===== src/rtl/ahb_params_pkg.sv =====
// Shared AHB encodings, arbiter FSM states and the burst-length helper
// used by the round-robin bus arbiter.
package ahb_params_pkg;

    localparam int NO_OF_MASTERS = 4;

    typedef enum logic [1:0] {
        IDLE   = 2'b00,
        BUSY   = 2'b01,
        NONSEQ = 2'b10,
        SEQ    = 2'b11
    } htrans_e;

    typedef enum logic [2:0] {
        SINGLE = 3'd0,
        INCR   = 3'd1,
        WRAP4  = 3'd2,
        INCR4  = 3'd3,
        WRAP8  = 3'd4,
        INCR8  = 3'd5,
        WRAP16 = 3'd6,
        INCR16 = 3'd7
    } hburst_e;

    typedef enum logic [1:0] {
        OKAY  = 2'b00,
        ERROR = 2'b01,
        RETRY = 2'b10,
        SPLIT = 2'b11
    } hresp_e;

    typedef enum logic [1:0] {
        ARB   = 2'b00,
        BURST = 2'b01,
        LOCK  = 2'b10
    } arb_state_e;

    // Beats remaining after the NONSEQ beat; undefined-length bursts count as one beat.
    function automatic logic [4:0] burst_len(input hburst_e b);
        case (b)
            WRAP4, INCR4:   burst_len = 5'd3;
            WRAP8, INCR8:   burst_len = 5'd7;
            WRAP16, INCR16: burst_len = 5'd15;
            default:        burst_len = 5'd0;
        endcase
    endfunction

    function automatic logic burst_fixed(input hburst_e b);
        return (b != SINGLE) && (b != INCR);
    endfunction

endpackage


===== src/rtl/ahb_rr_pick.sv =====
// Rotating-priority picker: first requester after 'last' (mod N, wrapping)
// wins; 'last' itself is searched last so it only wins when it is alone.
module ahb_rr_pick
    import ahb_params_pkg::*;
#(
    parameter int N  = ahb_params_pkg::NO_OF_MASTERS,
    parameter int IW = $clog2(N)
) (
    input  logic [N-1:0]  req_i,
    input  logic [IW-1:0] last_i,
    output logic [N-1:0]  gnt_o,
    output logic          valid_o
);

    localparam int unsigned NU = N;

    function automatic logic [IW-1:0] wrap_idx(input logic [IW-1:0] base, input int unsigned off);
        int unsigned s;
        s = 32'(base) + off;
        s = (s >= NU) ? (s - NU) : s;
        return IW'(s);
    endfunction

    // Walk offsets 1..N from the last owner; the first hit claims the grant.
    always_comb begin
        logic          found;
        logic          hit;
        logic [IW-1:0] idx;
        found = 1'b0;
        hit   = 1'b0;
        idx   = '0;
        gnt_o = '0;
        for (int k = 1; k <= N; k++) begin
            idx        = wrap_idx(last_i, k);
            hit        = ~found & req_i[idx];
            gnt_o[idx] = gnt_o[idx] | hit;
            found      = found | hit;
        end
    end

    assign valid_o = |req_i;

endmodule


===== src/rtl/ahb_arbiter.sv =====
// Round-robin AHB arbiter with burst/lock grant holding and split masking.
// Split masking is compiled in only when AHB_ARB_SPLIT_EN is defined.
module ahb_arbiter
    import ahb_params_pkg::*;
#(
    parameter int NO_OF_MASTERS  = ahb_params_pkg::NO_OF_MASTERS,
    parameter int DEFAULT_MASTER = 0
) (
    input  logic                             HCLK,
    input  logic                             HRESETn,
    input  logic [NO_OF_MASTERS-1:0]         HBUSREQ,
    input  logic [NO_OF_MASTERS-1:0]         HLOCK,
    input  logic [1:0]                       HTRANS,
    input  logic [2:0]                       HBURST,
    input  logic                             HREADY,
    input  logic [1:0]                       HRESP,
    input  logic [NO_OF_MASTERS-1:0]         HSPLIT,
    output logic [NO_OF_MASTERS-1:0]         HGRANT,
    output logic [$clog2(NO_OF_MASTERS)-1:0] HMASTER,
    output logic                             HMASTLOCK
);

    localparam int N  = NO_OF_MASTERS;
    localparam int IW = $clog2(N);
    localparam logic [N-1:0]  ONE_HOT0 = {{(N-1){1'b0}}, 1'b1};
    localparam logic [N-1:0]  DEF_GNT  = ONE_HOT0 << DEFAULT_MASTER;
    localparam logic [IW-1:0] DEF_IDX  = IW'(DEFAULT_MASTER);

    function automatic logic [IW-1:0] onehot_idx(input logic [N-1:0] g);
        logic [IW-1:0] idx;
        idx = '0;
        for (int i = 0; i < N; i++) begin
            idx = idx | (IW'(i) & {IW{g[i]}});
        end
        return idx;
    endfunction

    logic [N-1:0]  hgrant_q, hgrant_d;
    logic [IW-1:0] hmaster_q, hmaster_d;
    logic          hmastlock_q, hmastlock_d;
    logic [4:0]    cnt_q, cnt_d;
    logic [N-1:0]  split_mask_q, split_mask_d;
    arb_state_e    state_q, state_d;

    htrans_e       trans_s;
    hburst_e       burst_s;
    hresp_e        resp_s;
    logic [IW-1:0] gidx_s;
    logic [N-1:0]  cand_s, pick_gnt_s;
    logic          pick_valid_s;
    logic          nonseq_acc_s, seq_acc_s, early_term_s, lock_req_s, split_drops_lock_s;

    assign trans_s      = htrans_e'(HTRANS);
    assign burst_s      = hburst_e'(HBURST);
    assign resp_s       = hresp_e'(HRESP);
    assign gidx_s       = onehot_idx(hgrant_q);
    assign cand_s       = HBUSREQ & ~split_mask_q;
    assign nonseq_acc_s = HREADY && (trans_s == NONSEQ);
    assign seq_acc_s    = HREADY && (trans_s == SEQ);
    assign early_term_s = !HREADY && (resp_s != OKAY);
    assign lock_req_s   = HLOCK[gidx_s] && HBUSREQ[gidx_s];

`ifdef AHB_ARB_SPLIT_EN
    assign split_drops_lock_s = (resp_s == SPLIT);
`else
    logic unused_hsplit_s;
    assign split_drops_lock_s = 1'b0;
    assign unused_hsplit_s    = ^HSPLIT;
`endif

    ahb_rr_pick #(.N(N), .IW(IW)) u_pick (
        .req_i   (cand_s),
        .last_i  (hmaster_q),
        .gnt_o   (pick_gnt_s),
        .valid_o (pick_valid_s)
    );

    // Next-state logic for FSM, beat counter, split mask and bus outputs.
    always_comb begin
        if (early_term_s) begin
            cnt_d = 5'd0;
        end else if (nonseq_acc_s) begin
            cnt_d = burst_len(burst_s);
        end else if (seq_acc_s && (cnt_q != 5'd0)) begin
            cnt_d = cnt_q - 5'd1;
        end else begin
            cnt_d = cnt_q;
        end

        state_d = state_q;
        case (state_q)
            ARB: begin
                if (lock_req_s) begin
                    state_d = LOCK;
                end else if (nonseq_acc_s && burst_fixed(burst_s)) begin
                    state_d = BURST;
                end else begin
                    state_d = ARB;
                end
            end
            // Leave on the last beat's address so the next grant lines up with it.
            BURST: begin
                if ((seq_acc_s && (cnt_q == 5'd1)) || (cnt_q == 5'd0)) begin
                    state_d = ARB;
                end else begin
                    state_d = BURST;
                end
            end
            LOCK: begin
                if (!HLOCK[gidx_s] || !HBUSREQ[gidx_s]) begin
                    state_d = ARB;
                end else begin
                    state_d = LOCK;
                end
            end
            default: state_d = ARB;
        endcase

        if (early_term_s) begin
            if ((state_q == LOCK) && !split_drops_lock_s) begin
                state_d = LOCK;
            end else begin
                state_d = ARB;
            end
        end else begin
            state_d = state_d;
        end

        if (state_d == ARB) begin
            hgrant_d = pick_valid_s ? pick_gnt_s : DEF_GNT;
        end else begin
            hgrant_d = hgrant_q;
        end

        if (HREADY) begin
            hmaster_d   = gidx_s;
            hmastlock_d = HLOCK[gidx_s];
        end else begin
            hmaster_d   = hmaster_q;
            hmastlock_d = hmastlock_q;
        end

`ifdef AHB_ARB_SPLIT_EN
        // A clearing HSPLIT beats a simultaneous set for the same master.
        split_mask_d = (split_mask_q
                        | (((HREADY && (resp_s == SPLIT)) ? ONE_HOT0 : {N{1'b0}}) << hmaster_q))
                       & ~HSPLIT;
`else
        split_mask_d = '0;
`endif
    end

    // Arbiter state registers.
    always_ff @(posedge HCLK or negedge HRESETn) begin
        if (!HRESETn) begin
            hgrant_q     <= DEF_GNT;
            hmaster_q    <= DEF_IDX;
            hmastlock_q  <= 1'b0;
            cnt_q        <= 5'd0;
            split_mask_q <= '0;
            state_q      <= ARB;
        end else begin
            hgrant_q     <= hgrant_d;
            hmaster_q    <= hmaster_d;
            hmastlock_q  <= hmastlock_d;
            cnt_q        <= cnt_d;
            split_mask_q <= split_mask_d;
            state_q      <= state_d;
        end
    end

    assign HGRANT    = hgrant_q;
    assign HMASTER   = hmaster_q;
    assign HMASTLOCK = hmastlock_q;

endmodule

===== config.mk =====
export PLATFORM = ihp-sg13g2
export DESIGN_NAME = ahb_arbiter
export DESIGN_NICKNAME = d
export VERILOG_FILES = /design/src/rtl/ahb_params_pkg.sv /design/src/rtl/ahb_rr_pick.sv /design/src/rtl/ahb_arbiter.sv
export SDC_FILE = /design/constraint.sdc
export NUM_CORES = 1
export LEC_CHECK = 0
export BUFFER_PORTS_ARGS = -buffer_cell sg13g2_buf_2
export CORE_UTILIZATION = 30
export CTS_CLUSTER_SIZE = 7
export DETAILED_ROUTE_END_ITERATION = 10
export PLACE_DENSITY = 0.54
export SETUP_SLACK_MARGIN = 0.02
export SLEW_MARGIN = 20
export SYNTH_ARGS = -nofsm -noshare
export SYNTH_HDL_FRONTEND = slang
export SYNTH_SLANG_ARGS = --single-unit

===== constraint.sdc =====
create_clock -name HCLK -period 1.7 [get_ports HCLK]
set_clock_uncertainty 0.1 [all_clocks]
set_input_delay 0.425 -clock HCLK [delete_from_list [all_inputs] [get_ports HCLK]]
set_output_delay 0.425 -clock HCLK [all_outputs]
set_load 0.01 [all_outputs]

===== ihp-sg13g2_excerpts/config.mk =====
# Some lines of ihp-sg13g2/config.mk
# The design's config.mk overrides what is set with ?=.
export DONT_USE_CELLS += \
sg13g2_lgcp_1 \
sg13g2_sighold \
sg13g2_slgcp_1 \
sg13g2_dfrbp_2
export CORE_MARGIN ?= 17.5
export PLACE_DENSITY ?= 0.65
export MIN_ROUTING_LAYER    ?= Metal2
export MAX_ROUTING_LAYER    ?= Metal5

===== ihp-sg13g2_excerpts/tech.lef =====
# Some lines of ihp-sg13g2/lef/sg13g2_tech.lef
LAYER Metal2
  TYPE ROUTING ;
  DIRECTION VERTICAL ;
  PITCH 0.48 ;
  WIDTH 0.20 ;
END Metal2
LAYER Metal3
  TYPE ROUTING ;
  DIRECTION HORIZONTAL ;
  PITCH 0.42 ;
  WIDTH 0.20 ;
END Metal3
LAYER Metal4
  TYPE ROUTING ;
  DIRECTION VERTICAL ;
  PITCH 0.48 ;
  WIDTH 0.20 ;
END Metal4
LAYER Metal5
  TYPE ROUTING ;
  DIRECTION HORIZONTAL ;
  PITCH 0.42 ;
  WIDTH 0.20 ;
END Metal5
# Some lines of ihp-sg13g2/lef/sg13g2_stdcell.lef
SITE CoreSite
  CLASS CORE ;
  SIZE 0.48 BY 3.78 ;
END CoreSite

===== ihp-sg13g2_excerpts/setRC.tcl =====
# Some lines of ihp-sg13g2/setRC.tcl
# Resistance in kohm and capacitance in pF, per um of wire. Final timing uses extracted values instead.
set_layer_rc -layer Metal2 -resistance 2.53519E-03 -capacitance 1.69121E-04
set_layer_rc -layer Metal3 -resistance 1.54329E-03 -capacitance 1.82832E-04
set_layer_rc -layer Metal4 -resistance 6.31424E-04 -capacitance 1.66454E-04
set_layer_rc -layer Metal5 -resistance 6.84051E-04 -capacitance 8.57431E-05
set_wire_rc -signal -resistance 2.07259E-03 -capacitance 1.73072E-04
set_wire_rc -clock -resistance 2.48603E-03 -capacitance 1.44812E-04

===== ihp-sg13g2_excerpts/cells.lib =====
/* Excerpt of the cell library that the flow read, with its values unchanged. Cells: for some kinds
   of gate, the type with the most instances after synthesis of the first run. Some cells of the
   worst setup path after layout of the first run are included. Delay tables are given for some arcs
   of that path. Of an arc's conditions, only those that set its delay on the path are kept. Further
   tables are examples, with their first few index points only. Everything else is left out. */
/* ihp-sg13g2/lib/sg13g2_stdcell_typ_1p20V_25C.lib */
library (sg13g2_stdcell_typ_1p20V_25C) {
  delay_model : table_lookup;
  capacitive_load_unit (1,pf);
  leakage_power_unit : "1pW";
  time_unit : "1ns";
  voltage_unit : "1V";
  nom_temperature : 25;
  nom_voltage : 1.2;
  operating_conditions (sg13g2_stdcell_typ_1p20V_25C) {
    process : 1;
    temperature : 25;
    voltage : 1.2;
  }
  lu_table_template (TIMING_DELAY_7x7ds1) {
    variable_1 : input_net_transition;
    variable_2 : total_output_net_capacitance;
  }
  power_lut_template (passive_POWER_7x1ds1) {
    variable_1 : input_transition_time;
  }
  cell (sg13g2_a221oi_1) {
    area : 14.5152;
    pin (Y) {
      direction : "output";
      function : "!((A1*A2)+(B1*B2)+C1)";
      timing () {
        related_pin : "B1";
        timing_sense : negative_unate;
        timing_type : combinational;
        when : "(A1 * !A2 * B2 * !C1)";
        cell_fall (TIMING_DELAY_7x7ds1) {
          index_1 ("0.0186, 0.0966, 0.174, 0.3294, 0.6408, 1.263, 2.5074");
          index_2 ("0.001, 0.0234, 0.039, 0.0648, 0.108, 0.18, 0.3");
          values ( \
            "0.0456987, 0.140543, 0.204977, 0.311165, 0.488858, 0.783945, 1.27583", \
            "0.0772352, 0.182867, 0.247744, 0.354006, 0.531577, 0.826971, 1.31864", \
            "0.0973099, 0.22022, 0.288454, 0.39594, 0.573366, 0.868583, 1.36089", \
            "0.125271, 0.279726, 0.35872, 0.474954, 0.656384, 0.951571, 1.4426", \
            "0.164035, 0.369101, 0.468489, 0.607673, 0.810948, 1.11896, 1.61198", \
            "0.214233, 0.495308, 0.626451, 0.807252, 1.05676, 1.41303, 1.94152", \
            "0.276867, 0.662791, 0.844992, 1.08689, 1.41815, 1.86809, 2.49803" \
          );
        }
      }
    }
    pin (A1) {
      direction : "input";
      capacitance : 0.00296655;
    }
    pin (A2) {
      direction : "input";
      capacitance : 0.00300247;
    }
    pin (B1) {
      direction : "input";
      capacitance : 0.00292453;
    }
    pin (B2) {
      direction : "input";
      capacitance : 0.00302059;
    }
    pin (C1) {
      direction : "input";
      capacitance : 0.0028559;
    }
  }
  cell (sg13g2_dfrbpq_1) {
    area : 48.9888;
    cell_leakage_power : 510.516;
    pin (Q) {
      direction : "output";
      function : "IQ";
    }
    pin (CLK) {
      direction : "input";
      capacitance : 0.00276968;
      internal_power () {
        rise_power (passive_POWER_7x1ds1) {
          index_1 ("0.0186, 0.0966, 0.174");
          values ( \
            "0.0110468, 0.0106605, 0.0106869" \
          );
        }
      }
    }
    pin (D) {
      direction : "input";
      capacitance : 0.00141962;
    }
    pin (RESET_B) {
      direction : "input";
      capacitance : 0.00508666;
    }
    ff (IQ,IQN) {
      clear : "RESET_B'";
      clocked_on : "CLK";
      next_state : "D";
    }
  }
  cell (sg13g2_nor2_1) {
    area : 7.2576;
    cell_leakage_power : 82.9235;
    pin (Y) {
      direction : "output";
      function : "!(A+B)";
    }
    pin (A) {
      direction : "input";
      capacitance : 0.00304068;
    }
    pin (B) {
      direction : "input";
      capacitance : 0.00291906;
    }
  }
  cell (sg13g2_nor4_2) {
    area : 21.7728;
    pin (Y) {
      direction : "output";
      function : "!(A+B+C+D)";
      timing () {
        related_pin : "A";
        timing_sense : negative_unate;
        timing_type : combinational;
        cell_rise (TIMING_DELAY_7x7ds1) {
          index_1 ("0.0186, 0.0966, 0.174, 0.3294, 0.6408, 1.263, 2.5074");
          index_2 ("0.001, 0.0468, 0.078, 0.1296, 0.216, 0.36, 0.6");
          values ( \
            "0.111204, 0.386114, 0.570494, 0.875226, 1.38517, 2.23498, 3.65122", \
            "0.13666, 0.41212, 0.597162, 0.9026, 1.41326, 2.26325, 3.67965", \
            "0.153314, 0.431654, 0.616906, 0.92241, 1.43355, 2.28362, 3.69974", \
            "0.175937, 0.465974, 0.651832, 0.95763, 1.47227, 2.31937, 3.73643", \
            "0.202236, 0.523651, 0.715443, 1.02435, 1.53574, 2.3867, 3.80406", \
            "0.226634, 0.61119, 0.819002, 1.14323, 1.66535, 2.51877, 3.93516", \
            "0.251214, 0.738489, 0.981652, 1.3404, 1.89618, 2.77534, 4.20275" \
          );
        }
      }
    }
    pin (A) {
      direction : "input";
      capacitance : 0.00575888;
    }
    pin (B) {
      direction : "input";
      capacitance : 0.00571716;
    }
    pin (C) {
      direction : "input";
      capacitance : 0.00567206;
    }
    pin (D) {
      direction : "input";
      capacitance : 0.00553397;
    }
  }
  cell (sg13g2_o21ai_1) {
    area : 9.072;
    cell_leakage_power : 126.64;
    pin (Y) {
      direction : "output";
      function : "!((A1+A2)*B1)";
    }
    pin (A1) {
      direction : "input";
      capacitance : 0.00337155;
    }
    pin (A2) {
      direction : "input";
      capacitance : 0.0033406;
    }
    pin (B1) {
      direction : "input";
      capacitance : 0.00320963;
    }
  }
}

Word-level counts from Yosys, hierarchy flattened
Index checks and enable logic that the tools add are counted.

Logic and storage cells: 129. Output and inout bits: 7. Register bits: 14.

Reductions and logical operators: 28. Equality and inequality tests: 12. Bitwise operators: 15. $lt $le $gt $ge: 13. Muxes and demuxes: 47. Add/subtract/negate cells: 9.

Operators with widths (number): 1-bit binary-select mux with 2-bit select (10); 1-bit 2-to-1 mux (16); 2-bit 2-to-1 mux (8); 2-bit by 3-bit less-than comparator with 1-bit output (second input constant) (5); 5-bit 2-to-1 mux (3); 4-bit bitwise mux (3); 3-bit == test (second input constant) (4); 1-bit logical AND (12); 4-bit case mux with 3 select lines (1); 3-bit greater-or-equal comparator (second input constant) (3); 1-bit demux with 2-bit select (4); 2-bit by 1-bit greater-or-equal comparator with 1-bit output (second input constant) (4); 2-bit by 1-bit subtractor with 2-bit output (second input constant) (4); 2-bit by 2-bit adder with 3-bit output (second input constant) (2); 2-bit == test (second input constant) (3); 3-bit by 2-bit == test with 1-bit output (second input constant) (2); 1-bit OR (6); 2-bit case mux with 3 select lines (1); 3-bit nonzero test (2); 2-bit OR reduction (3); 5-bit by 1-bit == test with 1-bit output (second input constant) (1); 5-bit zero test (1); 5-bit nonzero test (1); 5-bit by 1-bit subtractor with 5-bit output (second input constant) (1); other kinds (16) (24).

Longest topological paths before layout
Gate-level depths: netlist of the first run.

Word-level depth: 21. Depth in mapped cells: 7. Gate-level depth less buffers: 6.

Modules after synthesis
Synthesis of the first run repeated with hierarchy kept, for this count alone.

Cells, all modules: 118. Area, all modules: 1690.9 um^2.

By module, submodules not included: ahb_arbiter (times used 1, cells each 94, area each 1489.5 um^2); ahb_rr_pick (times used 1, cells each 24, area each 201.4 um^2).

Worst setup path before layout of the first run
Ideal clock, no wire load.

Path type: input-to-reg. Start point: in HREADY. End point: reg hgrant_q[1] (netlist: HGRANT[1]). Path buffers: 1. Stages: 7. Arrival time: 1.153 ns. Setup slack: 0.325 ns. Path through: buf_16 -> nand3b_1 -> nor2_1 -> nor2_1 -> o21ai_1 -> a21o_2 -> mux2_1.

Longest elaborated chain between the ends: 7. Elaborated cells on any way between the ends: 13.

Ends and longest elaborated chain: from (decl) (line ahb_arbiter.sv:15) `input logic HREADY,`; 1-bit logical AND, on equally long branches (line ahb_arbiter.sv:58, ahb_arbiter.sv:59); 1-bit logical AND, on equally long branches (line ahb_arbiter.sv:95, ahb_arbiter.sv:103); 1-bit 2-to-1 mux / 1-bit logical OR (equally long branches) (line ahb_arbiter.sv:95, ahb_arbiter.sv:103); 2-bit 2-to-1 mux / 1-bit 2-to-1 mux (equally long branches) (line ahb_arbiter.sv:93, ahb_arbiter.sv:103); 2-bit case mux with 3 select lines (line ahb_arbiter.sv:91) `case (state_q)`; 2-bit 2-to-1 mux (*) (line ahb_arbiter.sv:119) `if (early_term_s) begin`; 2-bit zero test (*) (line ahb_arbiter.sv:129) `if (state_d == ARB) begin`; to (signal assigned) (line ahb_arbiter.sv:163) `hgrant_q <= hgrant_d;`; to (decl) (line ahb_arbiter.sv:38) `logic [N-1:0] hgrant_q, hgrant_d;`.

Mark *: on every way between the ends. The rest lies on a longest branch, timed or not. A chain may end at the register's enable or synchronous reset.

Worst setup path in the final report of the first run
Start point: reg hgrant_q[1] (netlist: HGRANT[1]). End point: reg hgrant_q[0] (netlist: HGRANT[0]).

Longest elaborated chain between the ends: 10. Elaborated cells on any way between the ends: 15.

Ends and longest elaborated chain: 1-bit by 2-bit OR with 2-bit output (*) (line ahb_arbiter.sv:33) `idx = idx | (IW'(i) & {IW{g[i]}});`; 2-bit OR (*) (line ahb_arbiter.sv:33); 1-bit binary-select mux with 2-bit select (line ahb_arbiter.sv:61, ahb_arbiter.sv:110); 1-bit 2-to-1 mux (implied by the code) (line ahb_arbiter.sv:61, ahb_arbiter.sv:110); 1-bit zero test (line ahb_arbiter.sv:110) `if (!HLOCK[gidx_s] || !HBUSREQ[gidx_s]) begin`; 1-bit logical OR (line ahb_arbiter.sv:110); 2-bit 2-to-1 mux (line ahb_arbiter.sv:110); 2-bit case mux with 3 select lines (*) (line ahb_arbiter.sv:91); 2-bit 2-to-1 mux (*) (line ahb_arbiter.sv:119); 2-bit zero test (*) (line ahb_arbiter.sv:129).

Mark *: on every way between the ends. The rest lies on a longest branch, timed or not. The select of a mux whose other input is x is not followed.

Use of the excerpt's cells after synthesis of the first run
Instances and area: nor2_1 (number 17, total area 123.4 um^2); dfrbpq_1 (number 14, total area 685.8 um^2); o21ai_1 (number 11, total area 99.8 um^2); a221oi_1 (number 2, total area 29.0 um^2); nor4_2 (number 1, total area 21.8 um^2); types not in the excerpt (19) (number 64, total area 709.4 um^2); all cells (number 109, total area 1669.2 um^2).

Worst setup path after layout of the first run, arc by arc
Loads are pin plus wire capacitance. Wire resistance can move a delay away from a plain table lookup.

Path type: reg-to-reg. Clock arrival at the launching flip-flop: 0.1758 ns.

Arc by arc: dfrbpq_1 (timing arc CLK->Q, edge in and out rise->rise, input wire delay 0.0000 ns, slew at the input 0.0508 ns, fanout 8, load 0.0387 pF, arc delay 0.2795 ns); and2_1 (timing arc A->X, edge in and out rise->rise, input wire delay 0.0006 ns, slew at the input 0.1619 ns, fanout 1, load 0.0035 pF, arc delay 0.1242 ns); a21o_1 (timing arc B1->X, edge in and out rise->rise, input wire delay 0.0000 ns, slew at the input 0.0328 ns, fanout 1, load 0.0050 pF, arc delay 0.0710 ns); a221oi_1 (timing arc B1->Y, edge in and out rise->fall, input wire delay 0.0000 ns, slew at the input 0.0356 ns, fanout 2, load 0.0129 pF, arc delay 0.1043 ns); nor4_2 (timing arc A->Y, edge in and out fall->rise, input wire delay 0.0001 ns, slew at the input 0.1344 ns, fanout 3, load 0.0110 pF, arc delay 0.2052 ns); a21o_2 (timing arc A1->X, edge in and out rise->rise, input wire delay 0.0001 ns, slew at the input 0.1517 ns, fanout 4, load 0.0282 pF, arc delay 0.1900 ns); mux2_1 (timing arc S->X, edge in and out rise->fall, input wire delay 0.0007 ns, slew at the input 0.0742 ns, fanout 1, load 0.0030 pF, arc delay 0.1682 ns).

Arrival time: 1.3197 ns. Data required time: 1.6658 ns. Setup slack: 0.3461 ns.

==> results of run 1 <==
metal layers:
metal / vias to the layer above / track usage, %
Metal5: - / 0
Metal4: 0 / 0
Metal3: 4 / 6.57
Metal2: 352 / 8.59
Metal1: 451 / -
synth_stat cells:
library cell      n
sg13g2_nand2b_1   3
sg13g2_buf_1      1
sg13g2_nand3b_1   2
sg13g2_nor3_1     2
sg13g2_nand3_1    2
sg13g2_nor2_2     1
sg13g2_a221oi_1   2
sg13g2_mux2_1    10
sg13g2_a22oi_1    1
sg13g2_nor2_1    17
sg13g2_nand2_1    4
sg13g2_nor4_1     2
sg13g2_inv_1      9
sg13g2_o21ai_1   11
sg13g2_or2_1      2
sg13g2_and2_1     4
sg13g2_a21o_2     2
sg13g2_dfrbpq_1  14
sg13g2_nor2b_1    4
sg13g2_nor4_2     1
sg13g2_buf_16     1
sg13g2_and3_1     1
sg13g2_a21o_1     4
sg13g2_a21oi_1    9
metrics by stage:
stage	instances	area [µm²]	worst slack, ns	power [µW]	util, %
global placement	137	1880	0.170	1080	35.3
global route	140	1920	0.253	1290	36.2
detailed placement	137	1880	0.169	1080	35.3
finish	140	1920	0.346	1210	36.2
CTS	140	1920	0.333	1220	36.2
floorplan	109	1670	0.325	947	-
worst max-delay path, cell delays in order, from the launching register on:
cell,delay [ns]
sg13g2_dfrbpq_1,0.28
sg13g2_and2_1,0.12
sg13g2_a21o_1,0.07
sg13g2_a221oi_1,0.10
sg13g2_nor4_2,0.21
sg13g2_a21o_2,0.19
sg13g2_mux2_1,0.17
how the worst max path moves through the flow:
stage	startpoint	end	slack, ns
after global routing	HGRANT[3]	HGRANT[0]	0.25
after detailed placement	HLOCK[3]	HGRANT[2]	0.17
after floorplan	HREADY	HGRANT[1]	0.32
after global placement	HLOCK[3]	HGRANT[0]	0.17
final	HGRANT[1]	HGRANT[0]	0.35
after CTS	HGRANT[1]	HGRANT[0]	0.33
power by group through the flow:
stage / logic, µW / registers (µW) / clock network [µW]
after global routing: 455 / 678 / 153
after detailed placement: 408 / 672 / 0
after global placement: 408 / 667 / 0
after floorplan: 285 / 662 / 0
after CTS: 412 / 664 / 141
final: 408 / 663 / 135
registers in the layout, indices dropped and copies added (netlist names):
register	cells
HMASTER	2
state_q	2
HGRANT	4
cnt_q	5
HMASTLOCK	1
final cells by class:
| type | instances | area (µm²) | share of cell area, % |
|---|---|---|---|
| multi-input cells | 84 | 882 | 45.9 |
| flip-flops and latches | 14 | 686 | 35.7 |
| repair buffers | 30 | 259 | 13.5 |
| inverters | 9 | 49.0 | 2.55 |
| clock buffers | 3 | 43.5 | 2.27 |
cell families after synthesis:
logic type,Yosys count,synth area share [%]
muxes,10,10.9
and+or+nand+nor,45,23.9
DFF,14,41.1
buffers and inverters,11,6.09
AOI/OAI and AO/OA,29,18.0
==> out/qor.txt, run 1 <==
================================================================================
TritonCTS Buffers                                                              3
Required time at the worst-slack endpoint                                1.67 ns
Number of antenna violations at the first check in global routing              0
Aggregate global-route resource usage                                      3.73%
Cell internal power dissipation                                           874 µW
Ratio of cells with drive above 1 in the final layout                      21.4%
Clock network latency to the later pin of the worst-skew pair            0.18 ns
Number of global-route vias before repair                                    880
Number of iterations in the first detailed-routing pass                        4
Overall die width                                                         110 µm
Part of the Yosys area used for sequential elements                        41.1%
Post-cts resize count                                                          0
DRT antenna net count                                                          0
Data arrival time of the worst path                                      1.32 ns
WL/cell                                                                  21.8 µm
Number of port buffers                                                        23
Syn_area_per_cell                                                       15.3 µm²
Worst voltage drop across the vdd grid                                   3630 µV
Fraction of synthesized cell area taken by the top area cell type          41.1%
Worst setup slack for register-to-register paths                         0.35 ns
Reg-to-Reg Start                                                       HGRANT[1]
Largest cells by area after synthesis                               sg13g2_dfrbpq_1 41%, sg13g2_mux2_1 11%, sg13g2_nor2_1 7.4%
Filler cell count                                                            350
Number of cell instances on the worst register-to-register path                6
Pwr per Cell Area                                                     628 nW/µm²
Static power due to leakage                                             0.219 µW
Timing-limited maximum frequency                                         739 MHz
Htree depth                                                                    1
Combined area of all synthesized cells                                  1670 µm²
Kind of end point of the critical path                                      flop
Most common cell after layout, fill and taps aside                  sg13g2_buf_2
Clock network fraction of total power                                      11.2%
Number of flip-flops and latches in the synthesized netlist                   14
I/O pin count                                                                 29
Max-fanout violation count                                                     0
Count of antenna diodes in the layout                                          0
Hold-critical path depth                                                       2
Clock period minus final worst setup slack                               1.35 ns
Placement row count                                                           19
Post-CTS setup-driven buffer insertion count                                   0
Maximum Capacitance Violations                                                 0
Number of buffers inserted by hold repair at cts                               0
Mapped Cells                                                                 109
Worst min-delay path startpoint                                        HMASTLOCK
Routed Metal4 length                                                       23 µm
Netlist cell types                                                            24
Clock tree from TritonCTS                                                   done
End of the worst register-to-register path                             HGRANT[0]
Final number of hold-violating endpoints                                       0
Mapped Nets                                                                  131
DR vias                                                                      807
Routed Metal2 length                                                     1.61 mm
Die area                                                              12,000 µm²
Run status                                                             completed
Violation count after the first detailed-route iteration                      62
Switching component of the power                                          332 µW
Category of the worst setup path launch point                               flop
Final routed wirelength across all metal layers                          3.05 mm
Pin count of the biggest net entering global routing                           9
Warning count from the yosys run                                               1
CTS root buffer                                                     sg13g2_buf_4
Tap Cells                                                                      0
Switching power share of the total                                         27.5%
Worst slew pin tran                                                     0.223 ns
Share of the clock period used by the worst path after layout              79.6%
Detail Route Metal3 WL                                                   1.42 mm
Worst-path clk slew                                                      0.05 ns
Clk sinks                                                                     14
GRT Residual Overflow                                                          0
Final weighted congestion in routability-driven placement                  0.490
Number of max-slew violations in the final report                              0
Classification of the worst setup path                                   reg2reg
Area growth from synthesis to layout                                       15.0%
CORE AREA                                                               5310 µm²
Relative slew slack                                                        91.1%
Highest metal used                                                        Metal4
Setup repair after global routing missed its margin                        false
Maximum buffer depth of the clock tree                                         2
Sequential group share of total power                                      55.0%
Worst hold path type                                                     reg2reg
Final count of negative-setup-slack endpoints                                  0
Fin Setup TNS                                                               0 ns
Die span in y                                                             110 µm
Layout net count                                                             164
Routed vias/inst                                                            5.76
Initial standard-cell utilization of the core                              31.4%
Most frequent cells in the layout                                   23 x sg13g2_buf_2, 17 x sg13g2_nor2_1, 14 x sg13g2_dfrbpq_1, 11 x sg13g2_o21ai_1, 10 x sg13g2_mux2_1
Worst hold margin                                                       0.211 ns
Post-DP HPWL                                                             2.46 mm
Cell taking the most area after synthesis                           sg13g2_dfrbpq_1
Global-route wire length before repair                                   5.02 mm
DRC errors left                                                                0
Worst Hold Endpoint                                                    HMASTLOCK
Critical Path Fanout Max                                                       8
Combinational cell fraction of total power                                 33.8%
================================================================================
Note: power is estimated with default switching activity, not from simulation.
==> run 2, diff against run 1 <==
Settings changed: ABC_AREA set to 1, PLACE_DENSITY 0.54 to 0.53.
Clock period 1.7 ns to 1.4 ns, I/O delays scaled along.
==> run 2 against run 1 <==
Compared with the run above:
- cell count rose by 54%
- sequential share of layout area decreased by 7.1 points
- synthesized area grew 23%
- register-to-register slack lost 0.20 ns
- critical path depth increased by 7
- critical path type unchanged
- largest power group is now combinational cells
- sequential power grew 25%
- setup slack got worse by 0.20 ns
- largest cell class unchanged
- worst hold slack lost 0.013 ns
- maximum frequency up 8.1%
- wire length is 29% higher
==> out/qor.txt, run 2 <==
================================================================================
Clock period minus final worst setup slack                               1.25 ns   -0.101 ns
GRT Residual Overflow                                                          0   unchanged
Clock network fraction of total power                                       8.9%   -2.3 points
I/O pin count                                                                 29   unchanged
Data arrival time of the worst path                                      1.22 ns   -0.10 ns
Largest cells by area after synthesis                               sg13g2_dfrbpq_1 33%, sg13g2_nand2_1 15%, sg13g2_nand3_1 6.2%
CTS root buffer                                                     sg13g2_buf_4
Placement row count                                                           21   +2
Proportion of synthesized area in mux cells                                1.77%   -9.1 points
Area growth from synthesis to layout                                       17.8%
Max-fanout violation count                                                     0   unchanged
Fraction of synthesized cell area taken by the top area cell type          33.4%   -7.7 points
WL/cell                                                                  18.3 µm   -16%
Final number of hold-violating endpoints                                       0   unchanged
Number of flip-flops and latches in the synthesized netlist                   14   unchanged
Mapped Nets                                                                  197   +50%
Pin count of the biggest net entering global routing                           9   unchanged
Mapped Cells                                                                 175   +61%
Critical path origin                                                  HMASTER[0]
Number of global-route vias before repair                                  1,201   +36%
DRC errors left                                                                0   unchanged
Clock tree from TritonCTS                                                   done
Htree depth                                                                    1   unchanged
Most frequent cells in the layout                                   41 x sg13g2_nand2_1, 24 x sg13g2_buf_2, 22 x sg13g2_inv_1, 17 x sg13g2_nor2_1, 14 x sg13g2_nand3_1
Most used flip-flop cell after synthesis                            sg13g2_dfrbpq_1
Post-route design area                                                  2420 µm²   +26%
Worst hold path type                                                     reg2reg
Chain of cells forming the critical path                            buf_8, inv_2, nand2_2, nand2_2, inv_2, nand2_1, nand2_1, nor2_2, nand3_1, nand2_1, nor2b_1, nand2_1, nand2_1
Detail Route Metal3 WL                                                   1.84 mm   +30%
Number of antenna violations at the first check in global routing              0   unchanged
Dominant combinational cell family by area after synthesis          simple AND/OR/NAND/NOR gates
CORE AREA                                                               6520 µm²   +23%
DRT antenna net count                                                          0   unchanged
Final weighted congestion in routability-driven placement                  0.456   -6.8%
Clk sinks                                                                     14   unchanged
Initial standard-cell utilization of the core                              31.5%   +0.081 points
Reg-to-Reg Start                                                      HMASTER[0]
Post-DP HPWL                                                             3.34 mm   +36%
Cell class contributing the biggest share of worst-path delay       simple AND/OR/NAND/NOR gates
Tap Cells                                                                      0   unchanged
Netlist cell types                                                            20   -17%
Die span in y                                                             118 µm   +7.4%
Warning count from the yosys run                                               1   unchanged
CP dominant cell by count                                           sg13g2_nand2_1
Routed Metal2 length                                                     2.08 mm   +29%
Worst voltage drop across the vdd grid                                 13,800 µV   +280%
Number of max-slew violations in the final report                              0   unchanged
Most frequent cell after synthesis                                  sg13g2_nand2_1
Area after detailed placement                                           2350 µm²   +25%
Critical Path Fanout Max                                                       8   unchanged
Ratio of cells with drive above 1 in the final layout                      27.0%   +5.5 points
Count of antenna diodes in the layout                                          0   unchanged
Aggregate global-route resource usage                                      3.96%   +0.23 points
Cell taking the most area after synthesis                           sg13g2_dfrbpq_1
Pwr per Cell Area                                                     768 nW/µm²   +22%
Largest stage delay on the critical path                                 0.21 ns   -0.07 ns
Sequential group share of total power                                      44.5%   -11 points
Worst slew pin tran                                                     0.173 ns   -0.0502 ns
Required time at the worst-slack endpoint                                1.37 ns   -0.30 ns
Most common cell after layout, fill and taps aside                  sg13g2_nand2_1
Overall die width                                                         118 µm   +7.4%
Switching component of the power                                          682 µW   +110%
Leading post-synthesis cells by instance count                      42 x sg13g2_nand2_1, 22 x sg13g2_inv_1, 17 x sg13g2_nor2_1
Routed Metal4 length                                                       19 µm   -17%
Worst path bufs/invs                                                           3   +3
Relative slew slack                                                        93.1%   +2.0 points
Run status                                                             completed
Global-route wire length before repair                                   6.34 mm   +26%
Part of the Yosys area used for sequential elements                        33.4%   -7.7 points
Clock network latency to the later pin of the worst-skew pair            0.18 ns   about the same
Number of iterations in the first detailed-routing pass                        4   unchanged
Cell internal power dissipation                                          1180 µW   +35%
Maximum Capacitance Violations                                                 0   unchanged
Static power due to leakage                                             0.261 µW   +19%
Worst min-delay path startpoint                                        HGRANT[0]
Classification of the worst setup path                                   reg2reg
Number of port buffers                                                        23   unchanged
Syn_area_per_cell                                                       11.7 µm²   -23%
Share of the clock period used by the worst path after layout              89.5%   +9.8 points
Switching power share of the total                                         36.7%   +9.2 points
Utilization of the core after routing                                      37.1%   +0.96 points
Layout net count                                                             239   +46%
Final routed wirelength across all metal layers                          3.94 mm   +29%
XOR/XNOR Fraction of Synth Area                                            1.41%   +1.4 points
Fin Setup TNS                                                               0 ns   unchanged
Combinational cell fraction of total power                                 46.6%   +13 points
Slowest-stage cell, CP                                              sg13g2_dfrbpq_2
Final count of negative-setup-slack endpoints                                  0   unchanged
Total power                                                              1860 µW   +54%
Die area                                                              13,900 µm²   +15%
Fraction of the mapped netlist area in compound gates                      12.3%   -5.8 points
Max reg flops                                                                  5   unchanged
Timing-limited maximum frequency                                         798 MHz   +8.1%
Combined area of all synthesized cells                                  2050 µm²   +23%
Setup repair after global routing missed its margin                        false
Register with the highest flop count                                       cnt_q
Routed vias/inst                                                            5.20   -9.8%
TritonCTS Buffers                                                              3   unchanged
Maximum buffer depth of the clock tree                                         2   unchanged
Kind of end point of the critical path                                      flop
DR vias                                                                    1,118   +39%
Area share of and/or/nand/nor cells after synthesis                        42.2%   +18 points
Worst-path clk slew                                                      0.05 ns   about the same
Violation count after the first detailed-route iteration                      30   -52%
Category of the worst setup path launch point                               flop
================================================================================
run 2: metrics by stage:
| step | hold slack, ns | setup slack (ns) | instances |
|---|---|---|---|
| floorplan | 0.169 | 0.204 | 175 |
| global placement | 0.186 | 0.0271 | 210 |
| detailed placement | 0.191 | 0.0280 | 210 |
| CTS | 0.203 | 0.102 | 213 |
| global route | 0.217 | 0.0195 | 215 |
| finish | 0.198 | 0.148 | 215 |
run 2: final cells by class:
class                           count  area, µm²
Multi-Input combinational cell    133       1190
Sequential cell                    14        691
Inverter                           27        160
Fill cell                         459       4100
Timing Repair Buffer               38        336
Clock buffer                        3       43.5
run 2: power groups by stage:
stage	combinational, µW	sequential [µW]	clock (µW)
final	866	827	166
after global routing	983	846	183
after CTS	860	826	170
after detailed placement	857	833	0
after global placement	860	834	0
after floorplan	606	831	0
run 2: worst reg2reg max path, stage delays in order (launching register included):
cell and delay (ns):
sg13g2_dfrbpq_2 0.21, sg13g2_buf_8 0.09, sg13g2_inv_2 0.03, sg13g2_nand2_2 0.07, sg13g2_nand2_2 0.07, sg13g2_inv_2 0.04, sg13g2_nand2_1 0.03, sg13g2_nand2_1 0.06
sg13g2_nor2_2 0.14, sg13g2_nand3_1 0.10, sg13g2_nand2_1 0.07, sg13g2_nor2b_1 0.04, sg13g2_nand2_1 0.04, sg13g2_nand2_1 0.04
run 2: cell families (layout without fill, tap and decap cells):
group,Yosys count,after routing
simple gates,103,103
buf+inv,28,68
compound gates,26,26
flops,14,14
xor+xnor,2,2
mux,2,2
run 2: timing repair:
| item | in CTS | in global routing |
|---|---|---|
| resized for setup | 0 | 4 |
| hold buffers | 0 | 0 |
| setup buffers | 0 | 2 |
| hold endpoints to repair | 0 | 0 |
| setup endpoints to repair | 0 | 4 |
run 2: path summary, 6_finish.rpt:
check / endpoint / slack (ns) / cells past startpoint
worst max-delay path: HGRANT[0] / 0.15 / 13
worst min-delay path: HGRANT[0] / 0.20 / 2
worst max register to register: HGRANT[0] / 0.15 / 13
worst min register to register: HGRANT[0] / 0.20 / 2
max in group asynchronous: HGRANT[0] / 0.68 / 2
min in group asynchronous: cnt_q[4] / 0.31 / 1
run 2: layer usage:
metal | vias up | global-route usage, % | part of all wire, %
Metal5 | - | 0 | 0
Metal4 | 0 | 0 | 0.48
Metal3 | 4 | 6.94 | 47
Metal2 | 474 | 9.13 | 53
Metal1 | 640 | - | -
==> run 3, diff against run 2 <==
Settings changed: GPL_TIMING_DRIVEN set to 0.
==> run 3 against run 2 <==
Compared with the run above:
- combinational power up 2%
- via count decreased by 2.1%
- sequential share of layout area increased by 0.45 points
- sequential cell count unchanged
==> out/qor.txt, run 3 (synthesized netlist as in run 2, its figures left out) <==
================================================================================
Run status                                                             completed
Ratio of cells with drive above 1 in the final layout                      27.4%   +0.43 points
GRT Residual Overflow                                                          0   unchanged
Number of antenna violations at the first check in global routing              0   unchanged
Number of port buffers                                                        23   unchanged
Critical path capture point                                            HGRANT[2]
Category of the worst setup path launch point                               flop
Clock tree from TritonCTS                                                   done
Pin count of the biggest net entering global routing                           9   unchanged
TritonCTS Buffers                                                              3   unchanged
Worst voltage drop across the vdd grid                                 12,000 µV   -13%
Setup repair after global routing missed its margin                        false
Critical path origin                                                  HMASTER[0]
Die span in y                                                             118 µm   unchanged
Overall die width                                                         118 µm   unchanged
Total power                                                              1870 µW   +0.68%
Data arrival time of the worst path                                      1.20 ns   -0.02 ns
Count of antenna diodes in the layout                                          0   unchanged
Tap Cells                                                                      0   unchanged
Number of iterations in the first detailed-routing pass                        3   -1
Worst setup timing slack at the placement stage                       -0.0738 ns   -0.102 ns
Max-fanout violation count                                                     0   unchanged
Max reg flops                                                                  5   unchanged
Aggregate global-route resource usage                                      4.04%   +0.089 points
CTS root buffer                                                     sg13g2_buf_4
Final count of negative-setup-slack endpoints                                  0   unchanged
Layout net count                                                             232   -2.9%
Worst slew pin tran                                                     0.347 ns   +0.174 ns
Register with the highest flop count                                       cnt_q
Worst-path clk slew                                                      0.05 ns   about the same
Kind of end point of the critical path                                      flop
WL/cell                                                                  18.7 µm   +2.0%
Routed vias/inst                                                            5.26   +1.2%
Timing-limited maximum frequency                                         806 MHz   +0.95%
Number of buffers inserted by hold repair at cts                               0   unchanged
Maximum Capacitance Violations                                                 0   unchanged
Final weighted congestion in routability-driven placement                  0.457   +0.22%
Least setup slack across all paths after layout                         0.159 ns   +0.0117 ns
Pwr per Cell Area                                                     788 nW/µm²   +2.5%
Number of global-route vias before repair                                  1,157   -3.7%
Worst setup slack for register-to-register paths                         0.16 ns   about the same
End of the worst register-to-register path                             HGRANT[2]
CORE AREA                                                               6520 µm²   unchanged
Number of max-slew violations in the final report                              0   unchanged
Die area                                                              13,900 µm²   unchanged
Area growth from synthesis to layout                                       15.6%
Area after detailed placement                                           2280 µm²   -2.9%
Clk sinks                                                                     14   unchanged
Routed Metal2 length                                                     2.04 mm   -2.0%
Most common cell after layout, fill and taps aside                  sg13g2_nand2_1
DRT antenna net count                                                          0   unchanged
Clock network latency to the later pin of the worst-skew pair            0.17 ns   about the same
I/O pin count                                                                 29   unchanged
Final number of hold-violating endpoints                                       0   unchanged
Post-route design area                                                  2380 µm²   -1.8%
Required time at the worst-slack endpoint                                1.36 ns   about the same
Detail Route Metal3 WL                                                   1.82 mm   -1.3%
Post-DP HPWL                                                             3.18 mm   -4.8%
Filler cell count                                                            455   -0.87%
Maximum buffer depth of the clock tree                                         2   unchanged
Htree depth                                                                    1   unchanged
Global-route wire length before repair                                   6.43 mm   +1.5%
DRC errors left                                                                0   unchanged
Critical Path Fanout Max                                                       8   unchanged
Relative slew slack                                                        86.2%   -7.0 points
Static power due to leakage                                             0.265 µW   +1.8%
Initial standard-cell utilization of the core                              31.5%   unchanged
Worst hold path type                                                     reg2reg
Reg-to-Reg Start                                                      HMASTER[0]
Fin Setup TNS                                                               0 ns   unchanged
Worst hold margin                                                       0.205 ns   +0.00747 ns
Most frequent cells in the layout                                   42 x sg13g2_nand2_1, 23 x sg13g2_buf_2, 22 x sg13g2_inv_1, 17 x sg13g2_nor2_1, 14 x sg13g2_nand3_1
Clock period minus final worst setup slack                               1.24 ns   -0.0117 ns
Classification of the worst setup path                                   reg2reg
Final routed wirelength across all metal layers                          3.89 mm   -1.3%
Share of the clock period used by the worst path after layout              88.6%   -0.84 points
Number of cell instances on the worst register-to-register path               11   -2
DR vias                                                                    1,095   -2.1%
Routed Metal4 length                                                       31 µm   +63%
Violation count after the first detailed-route iteration                      23   -23%
Placement row count                                                           21   unchanged
================================================================================
## run 3: worst min path at each step
stage                    from   endpoint  slack, ns  depth (start not counted)
floorplan            cnt_q[4]   cnt_q[4]       0.17                          2
global placement    HGRANT[0]  HGRANT[0]       0.19                          2
detailed placement  HGRANT[0]  HGRANT[0]       0.19                          2
CTS                  cnt_q[4]   cnt_q[4]       0.21                          2
global route         cnt_q[4]   cnt_q[4]       0.23                          2
finish              HGRANT[0]  HGRANT[0]       0.21                          2
## run 3: worst max-delay path, stage by stage, from the launching register on
cell	delay, ns
sg13g2_dfrbpq_2	0.20
sg13g2_buf_4	0.11
sg13g2_inv_2	0.04
sg13g2_nand2_2	0.05
sg13g2_nand2_2	0.08
sg13g2_nand2_1	0.05
sg13g2_nand2_1	0.07
sg13g2_nor2_2	0.14
sg13g2_nand3_1	0.11
sg13g2_nand3_1	0.06
sg13g2_nand2_1	0.07
sg13g2_nand2_1	0.04
## run 3: area by class of cell
class / instances / area, µm² / area share, %
buffer: 1 / 23.6 / 0.993
clock buffer: 3 / 43.5 / 1.83
inverter: 27 / 160 / 6.72
multi-input combinational: 133 / 1180 / 49.9
sequential: 14 / 689 / 29.0
timing repair buffer: 30 / 274 / 11.5
## run 3: stage by stage
| step | utilization [%] | cells |
|---|---|---|
| after floorplan | - | 175 |
| after detailed placement | 35.1 | 201 |
| after CTS | 35.8 | 204 |
| after global routing | 36.5 | 208 |
| final | 36.5 | 208 |
| after global placement | 34.7 | 198 |
## run 3: per-layer routing
| metal | share of wire, % | vias to the layer above | GRT usage [%] |
|---|---|---|---|
| Metal1 | - | 627 | - |
| Metal2 | 52 | 462 | 9.47 |
| Metal3 | 47 | 6 | 6.99 |
| Metal4 | 0.80 | 0 | 0 |
| Metal5 | 0 | - | 0 |
## run 3: repair_timing
action                     4_1_cts  5_1_grt
setup buffers                    0        4
gates cloned                     0        0
pin swaps                        0        4
resized for setup                2        3
setup endpoints to repair        4        4
## run 3: where the power goes
part,total (µW),switching (µW),internal (µW)
Sequential,828,91.7,736
Clock,160,80.9,79.1
Combinational,883,517,367
